`src/rtl/disp_pkg.sv`:
```
// Shared types and helpers for the display page arbiter.
// Holds no tunable parameters; those stay on each instance.
package disp_pkg;

    typedef enum logic [1:0] {
        IDLE  = 2'd0,
        SHOW  = 2'd1,
        ALERT = 2'd2
    } disp_state_t;

    localparam int SRC_VAL_W = 32;

    // LSB position of source idx inside the packed value bus
    function automatic int val_lsb(input int idx);
        return idx * SRC_VAL_W;
    endfunction

endpackage

```
`src/rtl/rr_next_sel.sv`:
```
// Round-robin search: first set bit of req at (incl_start) or strictly after
// start, walking upward with wrap-around.
import disp_pkg::*;

module rr_next_sel #(
    parameter  int N_SRC = 4,
    localparam int IW    = $clog2(N_SRC)
) (
    input  logic [N_SRC-1:0] req,
    input  logic [IW-1:0]    start,
    input  logic             incl_start,
    output logic             found,
    output logic [IW-1:0]    sel
);

    localparam int SW = IW + 1;

    logic [SW-1:0] sum_s;
    logic          hit_s;

    // Offsets are walked from farthest to nearest so the nearest hit is written last
    always_comb begin
        found = 1'b0;
        sel   = start;
        sum_s = '0;
        hit_s = 1'b0;
        for (int off = N_SRC - 1; off >= 0; off--) begin
            sum_s = {1'b0, start} + SW'(off);
            sum_s = (sum_s >= SW'(N_SRC)) ? (sum_s - SW'(N_SRC)) : sum_s;
            hit_s = ((off != 0) || incl_start) && req[sum_s[IW-1:0]];
            found = found | hit_s;
            sel   = hit_s ? sum_s[IW-1:0] : sel;
        end
    end

endmodule

```
`src/rtl/disp_page_arbiter.sv`:
```
// Time-shares the 8-digit display between requesting sources in round-robin
// pages, with an alert strobe that forces one source on screen for a while.
import disp_pkg::*;

module disp_page_arbiter #(
    parameter int N_SRC      = 4,
    parameter int CYC_PER_MS = 100_000,
    parameter int DWELL_MS   = 1000,
    parameter int ALERT_MS   = 3000
) (
    input  logic                       clk_100MHz_i,
    input  logic                       rst_n,
    input  logic [N_SRC-1:0]           req_i,
    input  logic [32*N_SRC-1:0]        val_i,
    input  logic                       alert_i,
    input  logic [$clog2(N_SRC)-1:0]   alert_src_i,
    input  logic                       freeze_i,
    output logic [15:0]                cnt_val_1_o,
    output logic [15:0]                cnt_val_2_o,
    output logic [$clog2(N_SRC)-1:0]   page_o,
    output logic                       page_vld_o,
    output logic                       alert_act_o,
    output logic                       page_chg_o
);

    localparam int IW     = $clog2(N_SRC);
    localparam int PW     = $clog2(CYC_PER_MS + 1);
    localparam int MAX_MS = (DWELL_MS > ALERT_MS) ? DWELL_MS : ALERT_MS;
    localparam int CW     = $clog2(MAX_MS + 1);

    disp_state_t    state_r, state_s;
    logic [IW-1:0]  page_s;
    logic [IW-1:0]  rr_ptr_r;
    logic [IW-1:0]  saved_r, saved_s;
    logic           saved_vld_r, saved_vld_s;
    logic           load_s, restart_s;
    logic [PW-1:0]  presc_r;
    logic [CW-1:0]  cnt_r;
    logic [CW-1:0]  lim_s;
    logic           tick_s, expired_s;
    logic           rr_found_s, af_found_s;
    logic [IW-1:0]  rr_sel_s, af_sel_s, after_start_s;
    logic [31:0]    src_val [N_SRC];
    logic [IW-1:0]  rr_inc_s;

    for (genvar k = 0; k < N_SRC; k++) begin : g_unpack
        assign src_val[k] = val_i[val_lsb(k) +: SRC_VAL_W];
    end

    // Alert resume searches after the interrupted page, all other cases after the current one
    assign after_start_s = (state_r == ALERT) ? saved_r : page_o;

    rr_next_sel #(.N_SRC(N_SRC)) u_sel_rr (
        .req        (req_i),
        .start      (rr_ptr_r),
        .incl_start (1'b1),
        .found      (rr_found_s),
        .sel        (rr_sel_s)
    );

    rr_next_sel #(.N_SRC(N_SRC)) u_sel_after (
        .req        (req_i),
        .start      (after_start_s),
        .incl_start (1'b0),
        .found      (af_found_s),
        .sel        (af_sel_s)
    );

    assign tick_s    = (presc_r == PW'(CYC_PER_MS - 1));
    assign lim_s     = (state_r == ALERT) ? CW'(ALERT_MS) : CW'(DWELL_MS);
    // A saturated counter keeps expiry asserted while a frozen page is held
    assign expired_s = (cnt_r == lim_s) || (tick_s && (cnt_r == (lim_s - CW'(1))));
    assign rr_inc_s  = (page_s == IW'(N_SRC - 1)) ? '0 : (page_s + IW'(1));

    // Next-state and page-load decision; alert beats request drop beats expiry
    always_comb begin
        state_s     = state_r;
        page_s      = page_o;
        load_s      = 1'b0;
        restart_s   = 1'b0;
        saved_s     = saved_r;
        saved_vld_s = saved_vld_r;
        case (state_r)
            IDLE: begin
                if (alert_i) begin
                    state_s     = ALERT;
                    page_s      = alert_src_i;
                    load_s      = 1'b1;
                    saved_vld_s = 1'b0;
                end else if (rr_found_s) begin
                    state_s = SHOW;
                    page_s  = rr_sel_s;
                    load_s  = 1'b1;
                end else begin
                    state_s = IDLE;
                end
            end
            SHOW: begin
                if (alert_i) begin
                    state_s     = ALERT;
                    page_s      = alert_src_i;
                    load_s      = 1'b1;
                    saved_s     = page_o;
                    saved_vld_s = 1'b1;
                end else if (!req_i[page_o]) begin
                    if (af_found_s) begin
                        page_s = af_sel_s;
                        load_s = 1'b1;
                    end else begin
                        state_s = IDLE;
                    end
                end else if (expired_s && !freeze_i) begin
                    if (af_found_s) begin
                        page_s = af_sel_s;
                        load_s = 1'b1;
                    end else begin
                        restart_s = 1'b1;
                    end
                end else begin
                    state_s = SHOW;
                end
            end
            ALERT: begin
                if (alert_i) begin
                    page_s = alert_src_i;
                    load_s = 1'b1;
                end else if (expired_s) begin
                    if (saved_vld_r && req_i[saved_r]) begin
                        state_s = SHOW;
                        page_s  = saved_r;
                        load_s  = 1'b1;
                    end else if (saved_vld_r && af_found_s) begin
                        state_s = SHOW;
                        page_s  = af_sel_s;
                        load_s  = 1'b1;
                    end else if (!saved_vld_r && rr_found_s) begin
                        state_s = SHOW;
                        page_s  = rr_sel_s;
                        load_s  = 1'b1;
                    end else begin
                        state_s = IDLE;
                    end
                end else begin
                    state_s = ALERT;
                end
            end
            default: begin
                state_s = IDLE;
            end
        endcase
    end

    // FSM state, saved page and round-robin pointer
    always_ff @(posedge clk_100MHz_i or negedge rst_n) begin
        if (!rst_n) begin
            state_r     <= IDLE;
            saved_r     <= '0;
            saved_vld_r <= 1'b0;
            rr_ptr_r    <= '0;
        end else begin
            state_r     <= state_s;
            saved_r     <= saved_s;
            saved_vld_r <= saved_vld_s;
            rr_ptr_r    <= load_s ? rr_inc_s : rr_ptr_r;
        end
    end

    // Millisecond prescaler and dwell/alert counter, both restarted on a page load
    always_ff @(posedge clk_100MHz_i or negedge rst_n) begin
        if (!rst_n) begin
            presc_r <= '0;
            cnt_r   <= '0;
        end else if (load_s || restart_s) begin
            presc_r <= '0;
            cnt_r   <= '0;
        end else begin
            presc_r <= tick_s ? '0 : (presc_r + PW'(1));
            if (tick_s && (cnt_r < lim_s)) begin
                cnt_r <= cnt_r + CW'(1);
            end else begin
                cnt_r <= cnt_r;
            end
        end
    end

    // Registered outputs; the shown value tracks val_i live while a page is valid
    always_ff @(posedge clk_100MHz_i or negedge rst_n) begin
        if (!rst_n) begin
            page_o      <= '0;
            page_chg_o  <= 1'b0;
            page_vld_o  <= 1'b0;
            alert_act_o <= 1'b0;
            cnt_val_1_o <= 16'h0000;
            cnt_val_2_o <= 16'h0000;
        end else begin
            page_o      <= page_s;
            page_chg_o  <= load_s;
            page_vld_o  <= (state_s != IDLE);
            alert_act_o <= (state_s == ALERT);
            if (state_s != IDLE) begin
                cnt_val_1_o <= src_val[page_s][31:16];
                cnt_val_2_o <= src_val[page_s][15:0];
            end else begin
                cnt_val_1_o <= 16'h0000;
                cnt_val_2_o <= 16'h0000;
            end
        end
    end

endmodule

```
`config.mk`:
```
export PLATFORM = ihp-sg13g2
export DESIGN_NAME = disp_page_arbiter
export DESIGN_NICKNAME = d
export VERILOG_FILES = /design/src/rtl/disp_pkg.sv /design/src/rtl/rr_next_sel.sv /design/src/rtl/disp_page_arbiter.sv
export SDC_FILE = /design/constraint.sdc
export NUM_CORES = 1
export LEC_CHECK = 0
export CAP_MARGIN = 5
export CELL_PAD_IN_SITES_DETAIL_PLACEMENT = 0
export CELL_PAD_IN_SITES_GLOBAL_PLACEMENT = 2
export CORE_MARGIN = 20
export CORE_UTILIZATION = 40
export DETAILED_ROUTE_END_ITERATION = 12
export DONT_BUFFER_PORTS = 1
export GPL_ROUTABILITY_DRIVEN = 0
export GPL_TIMING_DRIVEN = 0
export PLACE_DENSITY_LB_ADDON = 0.1
export SLEW_MARGIN = 20
export SYNTH_ARGS = -nofsm -noshare
export SYNTH_HDL_FRONTEND = slang
export SYNTH_SLANG_ARGS = --single-unit
```
`constraint.sdc`:
```
create_clock -name clk_100MHz_i -period 2.45 [get_ports clk_100MHz_i]
set_clock_uncertainty 0.2 [all_clocks]
set_input_delay 0 -clock clk_100MHz_i [delete_from_list [all_inputs] [get_ports clk_100MHz_i]]
set_output_delay 0 -clock clk_100MHz_i [all_outputs]
set_load 0.02 [all_outputs]
```
Word-level counts from Yosys, hierarchy flattened
Index checks and enable logic that the tools add are counted.
{ "classes": {"order_cmp": 18, "reduce_logical": 16, "bitwise": 6, "n_addsub": 17, "n_mux": 88, "eq_ne": 9} }
{ "ops": {"columns": ["op", "count"], "rows": [
  ["2-bit two-way mux", 34],
  ["32-bit binary-select mux with 2-bit select", 1],
  ["32-bit two-way mux", 2],
  ["12-bit two-way mux", 3],
  ["17-bit two-way mux", 2],
  ["16-bit two-way mux", 2],
  ["1-bit two-way mux", 31],
  ["2-bit by 3-bit less-than comparator with 1-bit output, second input constant", 9],
  ["12-bit == test", 2],
  ["3-bit greater-or-equal comparator, second input constant", 7],
  ["1-bit binary-select mux with 2-bit select", 9],
  ["17-bit by 1-bit adder with 17-bit output, second input constant", 1],
  ["17-bit == test, second input constant", 1],
  ["2-bit by 1-bit subtractor with 2-bit output, second input constant", 7],
  ["12-bit by 1-bit adder with 12-bit output, second input constant", 1],
  ["2-bit by 2-bit adder with 3-bit output, second input constant", 4],
  ["12-bit less-than comparator", 1],
  ["2-bit case mux with 3 select lines", 2],
  ["12-bit by 1-bit subtractor with 12-bit output, second input constant", 1],
  ["2-bit by 1-bit adder with 3-bit output, second input constant", 2],
  ["2-bit == test, second input constant", 3],
  ["1-bit logical AND", 6],
  ["2-bit nonzero test", 3],
  ["1-bit OR", 5],
  ["other kinds (12)", 15]
]} }
{ "totals": {"wordCells": 166, "regBits": 73, "out_inout_bits": 37, "input_bits": 138} }

Longest topological paths before layout
Gate-level depths: netlist (run 1).
{ "logic_depth": {"depth_word": 20, "depth_mapped": 14, "depth_no_buf": 9} }

Hierarchy
From an unflattened synthesis (run 1), not the netlist that was laid out.
{ "hier_totals": {"cells_unflattened": 470, "hier_area_um2": 8658.0} }
{ "modules_own_cells": {"columns": ["mod", "area_per_inst_um2", "seq_area_each_um2", "n_inst", "cells_each"], "rows": [
  ["disp_page_arbiter", 7838.1, 3527.2, 1, 394],
  ["rr_next_sel", 409.9, 0.0, 2, 38]
]} }

Least setup slack after synthesis (run 1)
No wires, ideal clock.
{ "synth_path": {"path_type": "register to register", "from": "reg, netlist name alert_act_o", "to": "reg cnt_val_1_o[0]", "synth_period_minus_slack_ns": 2.165, "path_stages_with_launch": 15, "required_ns": 2.131, "arrival_ns": 1.846, "setup_ns": 0.119, "path_buffers": 5, "setup_slack_ns": 0.285, "path_cell_list": "dfrbpq_1 -> buf_8 -> nor2b_2 -> buf_8 -> nand4_1 -> a221oi_1 -> o21ai_1 -> a221oi_1 -> a21o_1 -> buf_4 -> nor2_2 -> buf_8 -> buf_8 -> mux2_1 -> a21o_1"} }
{ "synth_rtl": {"columns": ["item", "line", "text"], "rows": [
  ["end signal, assigned", "disp_page_arbiter.sv:201", "cnt_val_1_o <= src_val[page_s][31:16];"],
  ["end, declared", "disp_page_arbiter.sv:18", "output logic [15:0] cnt_val_1_o,"]
]} }

==> qor.yml, run 1 <==
status: "complete, but fails checks"
violations: "max-fanout violations"
grt_use_total_pct: 9.84
grt_pass1_wl_mm: 39.6
crit_path_end_kind: "register"
required_ns: 2.43
yosysTopAreaCellShare_pct: 39.6
drv_slew: 0
cts.sinks: 72
dp_hpwl_mm: 18.1
cts_tree: "built"
crit_path_start_kind: "register"
fin_crit_ns: 2.43
crit_chain: "buf_8 > nor2b_2 > buf_8 > nand4_1 > buf_2 > buf_1 > nand2_1 > a221oi_1 > buf_1 > o21ai_1 > nand3_1 > buf_4 > buf_1 > buf_2 > nand3_1 > a221oi_1 > a21o_1"
synthCells: 568
diodes: 0
initial_utilization_pct: 41.7
multiInputGateArea_sq_um: 4730
cts_root_buffer: "buf_8"
final_nets: 955
grt_pass1_vias: 5278
die_h_microns: 189
setup-violations-final: 0
hold_class: "input port to register"
fmax_mhz: 412
cts_max_level: 4
ys_top_cells_by_area: "dfrbpq_1 (40%), mux2_1 (8.4%), a221oi_1 (6.5%)"
p_leak_nw: 639
firstDrtPassIters: 4
wl_mm: 27.9
drv_fanout: 1
drive_gt1_share_pct: 12.5
hold_viol_final: 0
cp_common_cell: "buf_1"
cts_buffer_depth: 2
cp.arrival_ns: 2.41
ys_top_cells_by_count: "dfrbpq_1 (72), nor2_1 (47), o21ai_1 (46), nand3_1 (43), mux2_1 (41)"
fin_ws_ns: 0.0212
clk_pin_slew_ns: 0.03
fp.dieArea_sq_um: 35800
worst_slew_pin_slew_ns: 0.379
synth.most_common_cell: "dfrbpq_1"
slew_headroom_pct: 84.9
dp_worst_setup_slack_ns: -0.572
vias: 5399
die_width_microns: 189
ys_seq_area_share_pct: 39.6
maxCapViolations: 0
synthDistinctLibCells: 34
drc_errors: 0
coreArea_sq_um: 21400
post-route-period-util_pct: 99.1
rows: 38
cts_made_buffers: 17
grt-ovfl-total: 0
synth.avg_cell_area_sq_um: 15.7
antenna_found_initial: 0
rsz0062_at_grt: "yes"
grt_max_degree: 73
wl_metal3_mm: 11.8
synth_ff_type: "dfrbpq_1"
postRouteAntennaNets: 0
syn_nets: 706
yosysTopAreaCell: "dfrbpq_1"
ys_ff_latch: 72
num_tap_cells: 0
ir_drop_mv: 5.07
synth_area_sq_um: 8910
wl_metal4_mm: 1.42
regArea_sq_um: 3530
wl_metal2_mm: 14.6
synth_warnings: 1
crit_type: "register to register"
vias_per_cell: 6.56
power_density_nw_per_um2: 391
nFillCells: 1029
wire_per_inst_microns: 33.9
worst-path-max-fanout: 8
clock_latency_ns: 0.29
portBuffers: 0
holdWs_ns: 0.0545
io_pins: 175
slowest_delay_ns: 0.22
drt_iter0_markers: 395
area_delta_synth_final_pct: 49.6
slowest_stage: "dfrbpq_2"
sequential cells by signal, summed over array words and instances, names as in the netlist:
name / cells
saved_vld_r: 1
cnt_val_1_o: 16
state_r: 1
page_o: 2
presc_r: 17
cnt_r: 12
page_vld_o: 1
alert_act_o: 1
rr_ptr_r: 2
page_chg_o: 1
saved_r: 2
cnt_val_2_o: 16
per-stage QoR:
stage	instance area, sq um	utilization [%]	setup TNS, ns	total power, mW	cells
floorplan	8910	-	0	2.94	568
global placement	8910	41.7	-2.53	3.19	568
detailed placement	9200	43.0	-24.81	3.25	608
CTS	12400	58.2	0	4.91	780
global route	13300	62.3	-2.10	5.41	823
finish	13300	62.3	0	5.21	823
where the power goes:
part	internal [mW]	switching, mW
clock network	0.985	0.418
registers	1.95	0.233
logic	0.941	0.683
total	3.87	1.33
cell type report:
cell class	count	area share (%)
multi-input cells	412	35.5
plain buffers	53	4.89
clock inverters	8	0.327
clock buffers	17	5.62
inverters	26	1.06
repair buffers	235	26.1
flip-flops and latches	72	26.5
timing repair:
| item | in CTS | in global routing |
|---|---|---|
| setup buffers | 17 | 32 |
| resized for setup | 51 | 70 |
| endpoints found under the setup margin | 66 | 52 |
| hold buffers | 131 | 0 |
| endpoints found under the hold margin | 116 | 0 |
| pin swaps | 9 | 44 |
| cloned | 0 | 0 |
routing by layer:
metal	part of all wire (%)	global-route usage, %	vias to the layer above
Metal1	-	-	2600
Metal2	52	25.4	2556
Metal3	42	14.7	237
Metal4	5.1	0.620	6
Metal5	0.16	0	-
path summary, 6_finish.rpt:
kind | start | endpoint | slack, ns | depth (start not counted)
min reg2reg | presc_r[0]$_DFF_PN0_ | presc_r[0]$_DFF_PN0_ | 0.12 | 1
max | alert_act_o$_DFF_PN0_ | cnt_val_1_o[4]$_DFF_PN0_ | 0.02 | 17
min | alert_src_i[1] | cnt_val_2_o[15]$_DFF_PN0_ | 0.05 | 7
max in group asynchronous | rst_n | page_chg_o$_DFF_PN0_ | 1.31 | 4
max reg2reg | alert_act_o$_DFF_PN0_ | cnt_val_1_o[4]$_DFF_PN0_ | 0.02 | 17
min in group asynchronous | rst_n | saved_vld_r$_DFFE_PN0P_ | 0.21 | 2
worst max-delay path: cells and delay by family (launching register included):
family,cells,cell delay (ns)
buf+inv,8,0.86
compound gates,4,0.61
simple gates,5,0.43
flops,1,0.22
cell families after synthesis:
kind of cell | Yosys count | share of synthesized area (%)
AND/OR/NAND/NOR | 192 | 19.3
AO/OA/AOI/OAI | 147 | 19.1
flip-flops | 72 | 39.6
buffers and inverters | 84 | 7.92
XOR/XNOR | 30 | 4.89
multiplexers | 43 | 9.21
placed cells by master (no fill, tap or decap), types with 2 or more instances in the layout:
cell type,count
dlygate4sd3_1,131
buf_1,86
dfrbpq_1,70
nor2_1,47
o21ai_1,46
nand3_1,43
mux2_1,41
a221oi_1,40
a21o_1,38
inv_1,34
buf_2,26
nand2_1,26
buf_16,25
buf_8,23
xnor2_1,19
buf_4,14
a21oi_1,13
xor2_1,11
and2_1,9
or2_1,9
nand2b_1,9
nor2b_1,8
a22oi_1,7
nand4_1,7
nor3_1,6
and3_1,5
or4_1,4
nor4_1,3
and4_1,3
nor4_2,3
a21oi_2,3
nand2b_2,2
nand2_2,2
mux4_1,2
nand3b_1,2
dfrbpq_2,2
Power figures use the tool's default switching activity.
==> inputs of run 2 (changes only) <==
--- a/config.mk
+++ b/config.mk
@@ -5,13 +5,13 @@
 export SDC_FILE = /design/constraint.sdc
 export NUM_CORES = 1
 export LEC_CHECK = 0
+export BUFFER_PORTS_ARGS = -buffer_cell sg13g2_buf_4
 export CAP_MARGIN = 5
 export CELL_PAD_IN_SITES_DETAIL_PLACEMENT = 0
 export CELL_PAD_IN_SITES_GLOBAL_PLACEMENT = 2
 export CORE_MARGIN = 20
-export CORE_UTILIZATION = 40
+export CORE_UTILIZATION = 33
 export DETAILED_ROUTE_END_ITERATION = 12
-export DONT_BUFFER_PORTS = 1
 export GPL_ROUTABILITY_DRIVEN = 0
 export GPL_TIMING_DRIVEN = 0
 export PLACE_DENSITY_LB_ADDON = 0.1
==> qor.yml, run 2 (synthesis results as in run 1) <==
clockPowerShare_pct: 25.6
hold_viol_final: 0
reg_top3: "presc_r x17, cnt_val_1_o x16, cnt_val_2_o x16"
crit_path_start_kind: "register"
r2r_cells: 15
area_delta_synth_final_pct: 76.3
final_nets: 1128
antenna_found_initial: 0
vias_per_cell: 5.95
largest_register_ffs: 17
grt_use_total_pct: 9.57
grt_pass1_wl_mm: 45.4
die_h_microns: 204
crit_path_end_kind: "register"
hold_end: "presc_r[0]$_DFF_PN0_"
maxCapViolations: 0
drc_errors: 0
p_int_mw: 4.11
dp_hpwl_mm: 22.1
worst-path-max-fanout: 8
required_ns: 2.43
fmax_mhz: 421
seq_power_share_pct: 36.4
slew_headroom_pct: 84.5
diodes: 0
vias: 5931
holdWs_ns: 0.118
cp.arrival_ns: 2.35
rsz0062_at_grt: "yes"
final_cell_area_sq_um: 15700
cts.sinks: 72
cts_made_buffers: 17
worstHoldPathCells: 1
wl_mm: 30.9
wl_metal2_mm: 16.1
layout_common_cells: "buf_4 (194), dlygate4sd3_1 (131), buf_1 (81), dfrbpq_1 (69), nor2_1 (47)"
postRouteAntennaNets: 0
power.share.switching_pct: 25.6
wire_per_inst_microns: 31.0
post-route-period-util_pct: 96.9
critPathBufInv: 6
portBuffers: 173
r2r-start: "presc_r[10]$_DFF_PN0_"
num_tap_cells: 0
grt_max_degree: 17
coreArea_sq_um: 26000
hold_class: "register to register"
crit_type: "register to register"
drv_slew: 0
wl_metal4_mm: 1.25
hold_start: "presc_r[0]$_DFF_PN0_"
dpl-instance-area_sq_um: 11800
cts_tree: "built"
violations: "max-fanout violations"
firstDrtPassIters: 4
ir_drop_mv: 4.74
power_frac_comb_pct: 38.1
initial_utilization_pct: 34.3
r2r_end: "cnt_val_1_o[13]$_DFF_PN0_"
power_density_nw_per_um2: 352
totalPowerFinal_mw: 5.53
status: "complete, but fails checks"
clk_pin_slew_ns: 0.03
worst_slew_pin_slew_ns: 0.389
grt-ovfl-total: 0
fin_crit_ns: 2.37
drv_fanout: 1
cts_max_level: 4
tns_ns: 0
slowest_delay_ns: 0.22
p_leak_nw: 817
final_common_cell: "buf_4"
setup-violations-final: 0
fin_util_pct: 60.4
wl_metal3_mm: 13.5
switchingPower_mw: 1.42
cp_top_family: "simple AND/OR/NAND/NOR gates"
io_pins: 175
clock_latency_ns: 0.30
crit_chain: "nor2b_1 > nand4_1 > buf_2 > nor4_2 > o21ai_1 > buf_2 > nand3b_1 > a21o_1 > buf_8 > nor2_2 > buf_8 > buf_16 > buf_16 > mux2_1 > a21o_1"
fp.dieArea_sq_um: 41700
cts_root_buffer: "buf_8"
slowest_stage: "dfrbpq_1"
drive_gt1_share_pct: 28.1
rows: 42
grt_pass1_vias: 6275
regMostFlops: "presc_r"
cts_buffer_depth: 2
drt_iter0_markers: 457
die_width_microns: 204
rrSetupSlack_ns: 0.08
[run 2: changes by cell type in the layout (fill, tap and decap cells not counted), moves of 2 or more]
cell	change
buf_4	+180
buf_1	-5
buf_8	-4
buf_2	+5
nand2b_1	+2
nand2b_2	-2
buf_16	-3
[run 2: worst register-to-register path, stage delays in order, from the launching register on]
cell,delay [ns]
dfrbpq_1,0.22
nor2b_1,0.13
nand4_1,0.13
buf_2,0.11
nor4_2,0.18
o21ai_1,0.12
buf_2,0.12
nand3b_1,0.17
a21o_1,0.18
buf_8,0.09
nor2_2,0.07
buf_8,0.10
buf_16,0.08
buf_16,0.07
mux2_1,0.17
a21o_1,0.12
[run 2: worst max-delay path by stage]
stage,from,to,depth (start not counted)
6_report,presc_r[10]$_DFF_PN0_,cnt_val_1_o[13]$_DFF_PN0_,15
5_1_grt,state_r[0]$_DFF_PN0_,cnt_val_1_o[13]$_DFF_PN0_,16
4_1_cts,state_r[0]$_DFF_PN0_,cnt_val_1_o[1]$_DFF_PN0_,17
3_5_place_dp,state_r[0]$_DFF_PN0_,cnt_val_2_o[6]$_DFF_PN0_,19
3_3_place_gp,presc_r[5]$_DFF_PN0_,cnt_val_1_o[11]$_DFF_PN0_,11
2_1_floorplan,alert_act_o$_DFF_PN0_,cnt_val_1_o[0]$_DFF_PN0_,14
[run 2: timing repair]
item                                    4_1_cts  5_1_grt
hold buffers                                131        0
cloned                                        0        0
hold endpoints to repair                     40        0
endpoints found under the setup margin       66       52
pin swaps                                    11       51
resized for setup                            46       61
setup buffers                                14       35
[run 2: layout make-up]
class | instances | area, sq um
fill | 1285 | 10300
timing repair buffer | 407 | 5830
multi-input combinational | 412 | 4710
sequential | 72 | 3530
clock buffer | 17 | 749
buffer | 54 | 688
inverter | 26 | 142
clock inverter | 8 | 43.5
[run 2: stage by stage]
stage | setup WS (ns) | instances
after floorplan | 0.285 | 568
after global placement | -0.0366 | 741
after detailed placement | -0.558 | 795
after CTS | 0.000917 | 964
after global routing | -0.0580 | 996
final | 0.0764 | 996
[run 2: power by group through the flow]
stage / Clock, mW / Sequential [mW] / Combinational, mW
3_5_place_dp: 0 / 2.02 / 1.64
2_1_floorplan: 0 / 2.13 / 0.806
6_report: 1.42 / 2.01 / 2.11
4_1_cts: 1.44 / 2.01 / 1.86
3_3_place_gp: 0 / 2.01 / 1.58
5_1_grt: 1.48 / 2.03 / 2.25
[run 2: layer usage]
metal   vias up  part of all wire (%)  track usage, %
Metal3      187                    44            15.4
Metal1     2938                     -               -
Metal2     2806                    52            23.7
Metal4        0                   4.1           0.148
Metal5        -                     0               0
